**src/rtl/perf_event_counter_bank.sv**
```systemverilog
`default_nettype none
// ============================================================================
// Module      : perf_event_counter_bank
// Description : Runtime-statistics counter bank for the multi-cycle MIPS CPU.
//               Counts NUM_CH one-bit event strobes under a start/stop/clr
//               run-control state machine (IDLE, RUN, STOPPED). Each channel
//               has a live counter and a snapshot shadow. A per-channel mode
//               selects wrap or saturate. Each channel has a sticky overflow
//               flag. A registered, select-based readout feeds the
//               display/debug path.
// Optional    : `define PERF_CYCLE_CNT_EN adds a RUN-cycle counter with its
//               own shadow. The counter always wraps and is readable at
//               rd_sel == NUM_CH.
// Ports       : clk        - clock
//               RST        - synchronous active-high reset
//               ev         - event strobes, bit i increments channel i
//               start      - pulse: begin/resume counting
//               stop       - pulse: stop counting and take snapshot
//               clr        - pulse: zero counters, shadows, flags
//               sat_mode   - per channel, 1 = saturate, 0 = wrap
//               rd_sel     - readout channel select
//               rd_live    - 1 = live counter, 0 = snapshot shadow
//               rd_data    - registered readout (1-cycle latency)
//               ovf        - sticky overflow flag per channel
//               running    - high while in RUN
//               snap_valid - a snapshot exists since last clear/reset
// Revision    : 1.0 - initial release
// ============================================================================
module perf_event_counter_bank #(
  parameter int NUM_CH = 4,
  parameter int CNT_W  = 16,
  parameter int SEL_W  = 5
) (
  input  logic              clk,
  input  logic              RST,
  input  logic [NUM_CH-1:0] ev,
  input  logic              start,
  input  logic              stop,
  input  logic              clr,
  input  logic [NUM_CH-1:0] sat_mode,
  input  logic [SEL_W-1:0]  rd_sel,
  input  logic              rd_live,
  output logic [CNT_W-1:0]  rd_data,
  output logic [NUM_CH-1:0] ovf,
  output logic              running,
  output logic              snap_valid
);

  typedef enum logic [1:0] {
    ST_IDLE    = 2'd0,
    ST_RUN     = 2'd1,
    ST_STOPPED = 2'd2
  } state_t;

  state_t r_state;

  logic [CNT_W-1:0]  r_cnt     [NUM_CH];
  logic [CNT_W-1:0]  r_shd     [NUM_CH];
  logic [CNT_W-1:0]  w_cnt_nxt [NUM_CH];
  logic [NUM_CH-1:0] w_ovf_hit;
  logic [CNT_W-1:0]  w_rd;

  assign running = (r_state == ST_RUN);

  // --------------------------------------------------------------------------
  // Run-control state machine. Priority: RST > clr > stop > start.
  // A stop outside RUN leaves the state alone but still snapshots.
  // --------------------------------------------------------------------------
  always_ff @(posedge clk) begin
    if (RST) begin
      r_state    <= ST_IDLE;
      snap_valid <= 1'b0;
    end else if (clr) begin
      r_state    <= ST_IDLE;
      snap_valid <= 1'b0;
    end else if (stop) begin
      snap_valid <= 1'b1;
      if (r_state == ST_RUN) begin
        r_state <= ST_STOPPED;
      end
    end else if (start && (r_state != ST_RUN)) begin
      r_state <= ST_RUN;
    end
  end

  // --------------------------------------------------------------------------
  // Next-count computation. The shadow is loaded from the next value, so the
  // increment on the stop edge is part of the snapshot.
  // --------------------------------------------------------------------------
  always_comb begin
    w_ovf_hit = '0;
    for (int i = 0; i < NUM_CH; i++) begin
      w_cnt_nxt[i] = r_cnt[i];
      if ((r_state == ST_RUN) && ev[i]) begin
        if (&r_cnt[i]) begin
          w_ovf_hit[i] = 1'b1;
          w_cnt_nxt[i] = sat_mode[i] ? r_cnt[i] : '0;
        end else begin
          w_cnt_nxt[i] = r_cnt[i] + CNT_W'(1);
        end
      end
    end
  end

  always_ff @(posedge clk) begin
    if (RST || clr) begin
      for (int i = 0; i < NUM_CH; i++) begin
        r_cnt[i] <= '0;
        r_shd[i] <= '0;
      end
      ovf <= '0;
    end else begin
      for (int i = 0; i < NUM_CH; i++) begin
        r_cnt[i] <= w_cnt_nxt[i];
        if (stop) begin
          r_shd[i] <= w_cnt_nxt[i];
        end
      end
      ovf <= ovf | w_ovf_hit;
    end
  end

`ifdef PERF_CYCLE_CNT_EN
  // Cycle counter: counts every RUN edge, always wraps, no overflow flag.
  logic [CNT_W-1:0] r_cyc;
  logic [CNT_W-1:0] r_cyc_shd;
  logic [CNT_W-1:0] w_cyc_nxt;

  assign w_cyc_nxt = (r_state == ST_RUN) ? (r_cyc + CNT_W'(1)) : r_cyc;

  always_ff @(posedge clk) begin
    if (RST || clr) begin
      r_cyc     <= '0;
      r_cyc_shd <= '0;
    end else begin
      r_cyc <= w_cyc_nxt;
      if (stop) begin
        r_cyc_shd <= w_cyc_nxt;
      end
    end
  end
`endif

  // --------------------------------------------------------------------------
  // Readout mux. Out-of-range selects read as zero. The live path shows the
  // counter value before the current edge's increment.
  // --------------------------------------------------------------------------
  always_comb begin
    w_rd = '0;
    for (int i = 0; i < NUM_CH; i++) begin
      if (rd_sel == SEL_W'(i)) begin
        w_rd = rd_live ? r_cnt[i] : r_shd[i];
      end
    end
`ifdef PERF_CYCLE_CNT_EN
    if (rd_sel == SEL_W'(NUM_CH)) begin
      w_rd = rd_live ? r_cyc : r_cyc_shd;
    end
`endif
  end

  always_ff @(posedge clk) begin
    if (RST) begin
      rd_data <= '0;
    end else begin
      rd_data <= w_rd;
    end
  end

endmodule
`default_nettype wire

```
**config.mk**
```make
export PLATFORM = asap7
export DESIGN_NAME = perf_event_counter_bank
export DESIGN_NICKNAME = d
export VERILOG_FILES = /design/src/rtl/perf_event_counter_bank.sv
export SDC_FILE = /design/constraint.sdc
export NUM_CORES = 1
export LEC_CHECK = 0
export BUFFER_PORTS_ARGS = -buffer_cell BUFx2_ASAP7_75t_R
export CORE_MARGIN = 1.2
export CORE_UTILIZATION = 50
export CORNER = BC
export DETAILED_ROUTE_END_ITERATION = 6
export GPL_ROUTABILITY_DRIVEN = 0
export GPL_TIMING_DRIVEN = 0
export PLACE_DENSITY_LB_ADDON = 0.08
export SLEW_MARGIN = 30
export SYNTH_ARGS = -nofsm -noshare
export SYNTH_HDL_FRONTEND = slang
export SYNTH_SLANG_ARGS = --single-unit
export TNS_END_PERCENT = 30
```
**constraint.sdc**
```tcl
# times in ps, capacitances in fF
create_clock -name clk -period 240 [get_ports clk]
set_input_delay 36 -clock clk [delete_from_list [all_inputs] [get_ports clk]]
set_output_delay 36 -clock clk [all_outputs]
set_load 0.5 [all_outputs]
```
==> results of run 1 <==
-- final timing paths --
kind | end | slack, ps
setup / recovery | r_shd[0][43]$_SDFFCE_PN0P_ | 4
hold / removal | r_state[1]$_SDFFE_PP0P_ | 6
setup reg to reg | r_shd[0][43]$_SDFFCE_PN0P_ | 4
hold reg to reg | r_shd[0][6]$_SDFFCE_PN0P_ | 36
-- tightest hold or removal path, stage by stage --
cell                delay [ps]
BUFx2_ASAP7_75t_R           10
BUFx2_ASAP7_75t_R           13
OA21x2_ASAP7_75t_R          14
NOR2x1_ASAP7_75t_R           6
-- kinds of logic after synthesis --
| logic type | Yosys count | share of synthesized area, % |
|---|---|---|
| AND/OR/NAND/NOR | 298 | 24.1 |
| AO/OA/AOI/OAI | 253 | 24.6 |
| flip-flops | 151 | 38.1 |
| XOR/XNOR | 40 | 5.56 |
| buffers and inverters | 147 | 7.55 |
-- power by group through the flow --
stage          Sequential [mW]  Clock (mW)  Combinational (mW)
4_1_cts                  0.966       0.980               0.145
5_1_grt                  0.965        1.01               0.151
2_1_floorplan            0.995           0               0.105
3_3_place_gp             0.995           0               0.143
3_5_place_dp             0.995           0               0.144
6_report                 0.965       0.978               0.146
-- cell type report --
cell class                      count  share of cell area (%)
Tap cell                          110                    2.52
Multi-Input combinational cell    591                    49.5
Inverter                           85                    2.93
Clock inverter                      4                   0.252
Timing Repair Buffer               39                    2.23
Buffer                             62                    3.95
Sequential cell                   151                    34.6
Clock buffer                       26                    4.02
-- timing repair --
item | CTS | global route
setup buffers | 0 | 0
endpoints found under the setup margin | 15 | 15
resized for setup | 3 | 4
hold buffers | 1 | 0
endpoints found under the hold margin | 1 | 0
-- synthesized netlist by cell type --
cell type and count:
AND2x2_ASAP7_75t_R 17, AND3x1_ASAP7_75t_R 8, AND4x1_ASAP7_75t_R 7, AND5x1_ASAP7_75t_R 5, AO21x1_ASAP7_75t_R 36, AO221x1_ASAP7_75t_R 2, AO22x1_ASAP7_75t_R 5, AO22x2_ASAP7_75t_R 1
AO31x2_ASAP7_75t_R 3, AO32x1_ASAP7_75t_R 37, AO33x2_ASAP7_75t_R 2, AOI21x1_ASAP7_75t_R 12, AOI22x1_ASAP7_75t_R 1, BUFx2_ASAP7_75t_R 53, BUFx3_ASAP7_75t_R 3, BUFx6f_ASAP7_75t_R 6
DFFHQNx1_ASAP7_75t_R 151, INVx1_ASAP7_75t_R 85, NAND2x1_ASAP7_75t_R 109, NAND3x1_ASAP7_75t_R 1, NOR2x1_ASAP7_75t_R 43, NOR3x1_ASAP7_75t_R 5, NOR3x2_ASAP7_75t_R 1, OA211x2_ASAP7_75t_R 20
OA21x2_ASAP7_75t_R 101, OA22x2_ASAP7_75t_R 1, OA31x2_ASAP7_75t_R 6, OAI21x1_ASAP7_75t_R 19, OAI22x1_ASAP7_75t_R 7, OR2x2_ASAP7_75t_R 19, OR3x1_ASAP7_75t_R 37, OR4x1_ASAP7_75t_R 30
OR5x1_ASAP7_75t_R 16, XNOR2x2_ASAP7_75t_R 20, XOR2x2_ASAP7_75t_R 20
-- metal layers --
metal / vias to the layer above / track usage (%)
M2: 4856 / 28.6
M5: 0 / 2.80
M6: 0 / 0
M3: 620 / 23.9
M7: - / 0
M1: 3212 / -
M4: 69 / 4.27
-- state kept, by name, summed over array words and instances, names as in the netlist --
signal / count
rd_data: 16
ovf: 4
snap_valid: 1
r_shd: 64
r_cnt: 64
r_state: 2
-- per-stage QoR --
stage          worst slack [ps]  TNS [ps]
2_1_floorplan              19.8         0
3_3_place_gp              -16.5      -148
3_5_place_dp              -16.3      -150
4_1_cts                   0.553         0
5_1_grt                  -0.306    -0.384
6_report                   3.52         0
==> impl_metrics.toml, run 1 <==
[run_status]
status = "completed"

[setup_path]
critPathKind = "register to register"
crit_path_end_kind = "register"
cp_slowest_cell = "DFFHQNx2_ASAP7_75t_R"
worst-endpoint-arrival_ps = 290
crit_path_max_delay_family = "simple AND/OR/NAND/NOR gates"
crit_cells = 5
r2r-start = "r_cnt[0][41]$_SDFF_PP0_"
cp_cell_sequence = "OR4x1, OR5x1, OR3x1, NAND2x1, OA211x2"
launch_point_of_the_critical_path = "r_cnt[0][41]$_SDFF_PP0_"
worst_path_largest_cell_delay_ps = 54
critPathLaunchType = "register"
r2r_cells = 5
critPathMaxFanout = 6
critical_path_buf_inv_count = 0
worst-endpoint-required_ps = 293

[power]
power_frac_seq_pct = 46.2
switching_share_pct = 22.9
power-per-cell-area_nw_per_um2 = 16400
clock_power_share_pct = 46.8
total_switching_power_mw = 0.478
power.ir.vdd_worst_mv = 7.96
power.static_leakage_nw = 85.3
post-layout-total-power_mw = 2.09
intPower_mw = 1.61
power.combinational.fraction_pct = 7.0

[drt]
detailroute.wirelength.m4_um = 366
firstDrtPassIters = 4
dr.max_layer_used = "M5"
antenna_left = 0
wirelength_um = 3110
avgViaCountPerCell = 8.20
routedLengthm2_um = 1180
m3_wirelength_um = 1470
dr_total_vias = 8757
drtIter0Drc = 232
post_drt_wl_per_cell_um = 2.91
post-route-drc-count = 0

[global_routing]
grt_pass1_vias = 7671
grt_pass1_wl_um = 4540
grtUsageTotal_pct = 12.2
maximum_number_of_pins_on_one_net_before_global_route_repair = 17
global_route.overflow_total = 0

[min_path]
hold-path-cell-count = 4
hold_path.class = "input port to register"
min_from = "start"

[cells_and_area]
syn_to_final_growth_pct = 10.2
multi_input_area_um2 = 63.0
antenna_cells_inserted = 0
layout.core_utilization_pct = 56.7
final_layout_size_suffix_gt1_share_pct = 36.2
layout.nets = 966
fillers = 1169
fin_area_um2 = 127
post_layout_instance_count_excluding_filler_cells = 1068
final_common_cell = "DFFHQNx1_ASAP7_75t_R"
area.sequential_um2 = 44.1
layout.cells.most_common_list = "149 x DFFHQNx1_ASAP7_75t_R, 109 x NAND2x1_ASAP7_75t_R, 101 x OA21x2_ASAP7_75t_R"

[timing]
finalCritPeriodShare_pct = 98.5
hold_slack_ps = 6.27
slew_headroom_pct = 74.5
timing.fmax_mhz = 4230
setup-violations-final = 0
unrepaired_setup_endpoints_after_global_routing = "yes"
hold_violations = 0
timing_worst_slew_pin_value_ps = 81.7
clock_skew_ps = 4.80
min_period_ps = 236
timing.final.max_slew_violations = 0

[placement]
post_dp_cell_area_um2 = 121
place.detailed.instances = 1037
port-buffer-count = 38
dpl.hpwl_um = 2290

[floorplan]
num_ports = 41
starting_density_pct = 51.4
die-height_um = 17.6
std_cell_rows = 55
design.core.area_um2 = 225
floorplan.die.width_um = 17.6
die_area_um2 = 310

[yosys]
yosysWarningCount = 1
yosys-top-cells-area = "DFFHQNx1_ASAP7_75t_R 38%, OA21x2_ASAP7_75t_R 8.9%, NAND2x1_ASAP7_75t_R 8.3%"
synth_fp_nets = 908
synth.distinct_cells = 35
synth_top_area_share_pct = 38.1
synth_sequential_area_ratio_pct = 38.1
netlist_instances = 889
yosys_top_cell_by_area = "DFFHQNx1_ASAP7_75t_R"
postSynthRegisterBits = 151
syn_avg_cell_area_um2 = 0.130
synthesis.area_um2 = 115

[clock_network]
cts.path.max_buffers = 2
cts.clk_slew.worst_paths_ps = 13
cts_inserted_buffers = 17
numClockSinks = 151
clock_latency_ps = 64
cts_tree = "built"
cts.htree.levels = 4
root_buffer_selected_by_cts = "BUFx4_ASAP7_75t_R"

[run]
cap_viol_max_count = 0
Note: power is estimated with default switching activity, not from simulation.
==> inputs of run 2 (changes only) <==
--- a/config.mk
+++ b/config.mk
@@ -5,6 +5,7 @@
 export SDC_FILE = /design/constraint.sdc
 export NUM_CORES = 1
 export LEC_CHECK = 0
+export ABC_AREA = 1
 export BUFFER_PORTS_ARGS = -buffer_cell BUFx2_ASAP7_75t_R
 export CORE_MARGIN = 1.2
 export CORE_UTILIZATION = 50
==> run 2 against run 1 <==
Net effect:
- critical path depth up 1
- clock power up 16%
- synthesized area up 17%
- register-to-register slack better by 4 ps
- critical path type unchanged
- largest cell class unchanged
==> impl_metrics.toml, run 2 <==
[clock_network]
cts.path.max_buffers = 2
cts.clk_slew.worst_paths_ps = 13
numClockSinks = 151
cts_inserted_buffers = 17
cts_post_setup_buffers_inserted = 0
clock_latency_ps = 64
cts.htree.levels = 4
root_buffer_selected_by_cts = "BUFx4_ASAP7_75t_R"
cts_tree = "built"

[yosys]
synth_sequential_area_ratio_pct = 32.7
most_used_standard_cells_in_the_synthesized_netlist = "159 x NAND2x1_ASAP7_75t_R, 151 x DFFHQNx1_ASAP7_75t_R, 143 x NOR2x1_ASAP7_75t_R"
async_flop_share_pct = 0
yosysWarningCount = 1
yosys_most_used_dff = "DFFHQNx1_ASAP7_75t_R"
synthesis.area_um2 = 135
synth.distinct_cells = 32
yosys-top-cells-area = "DFFHQNx1_ASAP7_75t_R 33%, NAND2x1_ASAP7_75t_R 10%, NOR2x1_ASAP7_75t_R 9.3%"
netlist_instances = 1082
syn_avg_cell_area_um2 = 0.124
synth_top_area_share_pct = 32.7
postSynthRegisterBits = 151
synthMostInstantiatedCell = "NAND2x1_ASAP7_75t_R"
synth_fp_nets = 1101
yosys_top_cell_by_area = "DFFHQNx1_ASAP7_75t_R"

[setup_path]
critPathMaxFanout = 10
r2r-start = "r_state[1]$_SDFFE_PP0P_"
crit_path_end_kind = "register"
critical_path_buf_inv_count = 1
crit_cells = 6
r2r_setup_slack_ps = 8
critPathLaunchType = "register"
cp_cell_sequence = "NAND3x2, INVx1, NAND3x1, NOR3x1, OAI21x1, NAND2x1"
crit_path_max_delay_family = "simple AND/OR/NAND/NOR gates"
crit-reg2reg-capture = "r_shd[0][44]$_SDFFCE_PN0P_"
worst-endpoint-required_ps = 300
r2r_cells = 6
critPathKind = "register to register"
cp_slowest_cell = "DFFHQNx2_ASAP7_75t_R"
worst_path_largest_cell_delay_ps = 62
worst-endpoint-arrival_ps = 292

[floorplan]
starting_density_pct = 50.8
die-height_um = 18.8
num_ports = 41
design.core.area_um2 = 265
std_cell_rows = 60
die_area_um2 = 354
floorplan.die.width_um = 18.8

[cells_and_area]
fillers = 1500
final_common_cell = "NAND2x1_ASAP7_75t_R"
multi_input_area_um2 = 80.2
area.sequential_um2 = 44.0
antenna_cells_inserted = 0
layout.cells.most_common_list = "159 x NAND2x1_ASAP7_75t_R, 150 x DFFHQNx1_ASAP7_75t_R, 143 x NOR2x1_ASAP7_75t_R"
syn_to_final_growth_pct = 9.62
fin_area_um2 = 148
leading_registers_by_flop_count = "r_cnt x64, r_shd x64, rd_data x16"
final_layout_size_suffix_gt1_share_pct = 29.3
layout.nets = 1161

[timing]
hold_violations = 0
timing_worst_slew_pin_value_ps = 78.7
min_period_ps = 232
setup-violations-final = 0
clock_skew_ps = 4.33
timing.fmax_mhz = 4310
finalCritPeriodShare_pct = 96.8
slew_headroom_pct = 75.4
unrepaired_setup_endpoints_after_global_routing = "yes"
totalNegativeSetupSlack_ps = 0
timing.final.max_slew_violations = 0

[power]
power.combinational.fraction_pct = 4.8
power.ir.vdd_worst_mv = 11.3
total_switching_power_mw = 0.482
power-per-cell-area_nw_per_um2 = 14800
power_frac_seq_pct = 43.6
intPower_mw = 1.70
clock_power_share_pct = 51.6
switching_share_pct = 22.1
power.static_leakage_nw = 95.6

[global_routing]
global_route.overflow_total = 0
grt_pass1_wl_um = 4690
grtUsageTotal_pct = 11.0
grt_pass1_vias = 8393
maximum_number_of_pins_on_one_net_before_global_route_repair = 17

[min_path]
hold_path.class = "input port to register"
hold-path-endpoint = "r_state[0]$_SDFFE_PP0P_"
hold-path-cell-count = 4
min_from = "start"

[placement]
dpl.hpwl_um = 2450
post_dp_cell_area_um2 = 141
port-buffer-count = 38

[run]
cap_viol_max_count = 0

[drt]
wirelength_um = 3140
dr_total_vias = 9345
firstDrtPassIters = 3
post_drt_wl_per_cell_um = 2.47
antenna_left = 0
avgViaCountPerCell = 7.34
post-route-drc-count = 0
drtIter0Drc = 170

[run_status]
status = "completed"
run 2: worst max path at each step:
stage	from	endpoint	slack (ps)
6_report	r_state[1]$_SDFFE_PP0P_	r_shd[0][44]$_SDFFCE_PN0P_	8
2_1_floorplan	r_state[1]$_SDFFE_PP0P_	r_shd[0][61]$_SDFFCE_PN0P_	22
4_1_cts	r_state[1]$_SDFFE_PP0P_	r_shd[0][44]$_SDFFCE_PN0P_	10
3_3_place_gp	r_state[1]$_SDFFE_PP0P_	r_shd[0][44]$_SDFFCE_PN0P_	-6
3_5_place_dp	r_state[1]$_SDFFE_PP0P_	r_shd[0][44]$_SDFFCE_PN0P_	-6
5_1_grt	r_state[1]$_SDFFE_PP0P_	r_shd[0][44]$_SDFFCE_PN0P_	-0.1
run 2: power groups by stage:
stage / combinational [mW] / sequential, mW / clock (mW)
finish: 0.105 / 0.952 / 1.13
global route: 0.108 / 0.951 / 1.16
CTS: 0.104 / 0.952 / 1.13
detailed placement: 0.103 / 0.982 / 0
global placement: 0.103 / 0.982 / 0
floorplan: 0.0733 / 0.982 / 0
run 2: timing repair:
item,CTS,global route
hold endpoints to repair,3,0
gates resized for setup,1,0
hold buffers,3,0
setup endpoints to repair,9,1
run 2: stage by stage:
stage	setup WS [ps]	std cells	power, mW	utilization, %	hold WS (ps)
2_1_floorplan	22.0	1082	1.06	-	33.8
3_3_place_gp	-5.82	1240	1.09	53.1	34.4
3_5_place_dp	-6.01	1240	1.09	53.1	34.9
4_1_cts	10.2	1274	2.19	55.6	1.67
5_1_grt	-0.128	1274	2.22	55.6	0.490
6_report	7.80	1274	2.18	55.6	3.17
run 2: cells by family after synthesis:
family	count (synthesis)	synth area share (%)
and+or+nand+nor	447	32.9
AOI/OAI and AO/OA	275	23.5
buffers and inverters	182	7.70
DFF	151	32.7
xor gates and xnor gates	27	3.22
run 2: area by class of cell:
| class | count | share of cell area, % |
|---|---|---|
| plain buffers | 56 | 3.18 |
| flip-flops and latches | 151 | 29.9 |
| inverters | 126 | 3.85 |
| repair buffers | 41 | 2.03 |
| multi-input cells | 749 | 54.3 |
| clock inverters | 5 | 0.297 |
| clock buffers | 26 | 4.07 |
| well taps | 120 | 2.37 |
run 2: routing by layer:
metal  routed length, um  GRT usage [%]
M7                     0              0
M5                    35           1.51
M6                     0              0
M2                  1330           26.7
M4                   196           2.05
M3                  1580           22.9
run 2: worst min-delay path, delay by kind of cell:
family	cells	cell delay, ps
simple gates	1	10
buf+inv	2	23
compound gates	1	8
==> inputs of run 3 (changes only) <==
==> constraint.sdc (replaced) <==
# times in ps, capacitances in fF
create_clock -name clk -period 240 [get_ports clk]
set_input_delay 48 -clock clk [delete_from_list [all_inputs] [get_ports clk]]
set_output_delay 48 -clock clk [all_outputs]
set_load 0.5 [all_outputs]
==> run 3 against run 2 <==
Net effect:
- setup slack improved by 0.057 ps
- design area is 0.15% lower
- via count is 0.44% lower
- critical endpoint unchanged
- sequential cell count unchanged
- largest power group unchanged
- final cell count fell by 0.24%
- highest routed layer unchanged
- non-clock buffer count decreased by 3
- critical path depth stayed put
- worst hold slack better by 0.11 ps
- sequential power hardly changed
==> impl_metrics.toml, run 3 (synthesis gave the netlist of run 2 again) <==
[placement]
post_dp_cell_area_um2 = 141
dpl.hpwl_um = 2450
port-buffer-count = 38

[global_routing]
global_route.overflow_total = 0
grt_pass1_wl_um = 4690
m3_usage_pct = 22.9
grt.m4_usage_pct = 2.06
maximum_number_of_pins_on_one_net_before_global_route_repair = 17
grt-busiest-layer = "M2"
grtUsageTotal_pct = 11.0
grt_pass1_vias = 8386
m2_usage_pct = 26.6

[floorplan]
die-height_um = 18.8
die_area_um2 = 354
std_cell_rows = 60
design.core.area_um2 = 265
num_ports = 41
starting_density_pct = 50.8
floorplan.die.width_um = 18.8

[timing]
timing_worst_slew_pin_value_ps = 79.7
finalCritPeriodShare_pct = 96.7
min_period_ps = 232
setup-violations-final = 0
timing.final.max_slew_violations = 0
totalNegativeSetupSlack_ps = 0
hold_slack_ps = 3.28
slew_headroom_pct = 75.1
unrepaired_setup_endpoints_after_global_routing = "yes"
hold_violations = 0
timing.fmax_mhz = 4310
clock_skew_ps = 4.35

[power]
intPower_mw = 1.70
power.ir.vdd_worst_mv = 11.3
post-layout-total-power_mw = 2.18
clock_power_share_pct = 51.6
power_frac_seq_pct = 43.6
power.static_leakage_nw = 95.4
power-per-cell-area_nw_per_um2 = 14800
power.combinational.fraction_pct = 4.8
switching_share_pct = 22.0
total_switching_power_mw = 0.481

[setup_path]
crit_path_max_delay_family = "simple AND/OR/NAND/NOR gates"
cp_cell_sequence = "NAND3x2, INVx1, NAND3x1, NOR3x1, OAI21x1, NAND2x1"
worst_path_largest_cell_delay_ps = 62
cp_slowest_cell = "DFFHQNx2_ASAP7_75t_R"
worst-endpoint-arrival_ps = 292
critPathKind = "register to register"
worst-endpoint-required_ps = 300
critPathLaunchType = "register"
critPathMaxFanout = 10
critical_path_buf_inv_count = 1
crit_path_end_kind = "register"

[clock_network]
cts.clk_slew.worst_paths_ps = 13
cts.path.max_buffers = 2
cts.htree.levels = 4
cts_hold_repair.buffers = 0
cts_inserted_buffers = 17
clock_latency_ps = 64
cts_tree = "built"
root_buffer_selected_by_cts = "BUFx4_ASAP7_75t_R"
numClockSinks = 151
cts_post_setup_buffers_inserted = 0

[drt]
post-route-drc-count = 0
firstDrtPassIters = 3
dr_total_vias = 9304
antenna_left = 0
avgViaCountPerCell = 7.32
post_drt_wl_per_cell_um = 2.47
wirelength_um = 3140
drtIter0Drc = 161

[min_path]
hold_path.class = "input port to register"

[cells_and_area]
leading_registers_by_flop_count = "r_cnt x64, r_shd x64, rd_data x16"
layout.cells.most_common_list = "159 x NAND2x1_ASAP7_75t_R, 150 x DFFHQNx1_ASAP7_75t_R, 143 x NOR2x1_ASAP7_75t_R"
antenna_cells_inserted = 0
final_layout_size_suffix_gt1_share_pct = 29.1
layout.nets = 1158
fin_area_um2 = 147
layout.core_utilization_pct = 55.6
syn_to_final_growth_pct = 9.46
final_common_cell = "NAND2x1_ASAP7_75t_R"

[run_status]
status = "completed"

[run]
cap_viol_max_count = 0
[run 3: cell types whose count changed in the layout (fill, tap and decap cells not counted)]
| cell | delta |
|---|---|
| BUFx2_ASAP7_75t_R | -3 |
[run 3: worst register-to-register path, stage delays in order, from the launching register on]
cell and delay, ps:
DFFHQNx2_ASAP7_75t_R 62, NAND3x2_ASAP7_75t_R 36, INVx1_ASAP7_75t_R 39, NAND3x1_ASAP7_75t_R 29
NOR3x1_ASAP7_75t_R 32, OAI21x1_ASAP7_75t_R 22, NAND2x1_ASAP7_75t_R 9
[run 3: final timing paths]
| check | depth (start not counted) | slack [ps] | to | start |
|---|---|---|---|---|
| setup reg to reg | 6 | 8 | r_shd[0][44]$_SDFFCE_PN0P_ | r_state[1]$_SDFFE_PP0P_ |
| setup / recovery | 6 | 8 | r_shd[0][44]$_SDFFCE_PN0P_ | r_state[1]$_SDFFE_PP0P_ |
| hold reg to reg | 1 | 35 | r_shd[0][52]$_SDFFCE_PN0P_ | r_shd[0][52]$_SDFFCE_PN0P_ |
| hold / removal | 3 | 3 | r_state[0]$_SDFFE_PP0P_ | start |
[run 3: timing repair]
item / 4_1_cts / 5_1_grt
pin swaps: 0 / 0
endpoints found under the setup margin: 10 / 1
gates resized for setup: 1 / 0
[run 3: final cells by class]
type                       count  area [um2]
multi-input combinational    749        80.2
timing repair buffer          38        2.77
tap                          120        3.50
inverter                     126        5.67
clock inverter                 5       0.437
buffer                        56        4.69
clock buffer                  26        6.01
fill                        1504         118
sequential                   151        44.0
[run 3: routing by layer]
metal / share of wire, % / wire (um) / up-vias
M1: - / - / 3671
M2: 42 / 1330 / 5214
M3: 50 / 1580 / 377
M4: 6.3 / 197 / 42
M5: 1.1 / 36 / 0
M6: 0 / 0 / 0
M7: 0 / 0 / -
[run 3: power groups by stage]
stage | sequential [mW] | clock, mW | combinational [mW]
after floorplan | 0.982 | 0 | 0.0733
after global placement | 0.982 | 0 | 0.103
after detailed placement | 0.982 | 0 | 0.103
after CTS | 0.952 | 1.13 | 0.103
after global routing | 0.951 | 1.16 | 0.107
final | 0.952 | 1.12 | 0.104
[run 3: per-stage QoR]
step,setup WS (ps),cells
global route,-0.128,1271
detailed placement,-6.01,1240
CTS,7.89,1271
floorplan,22.0,1082
global placement,-5.82,1240
finish,7.86,1271
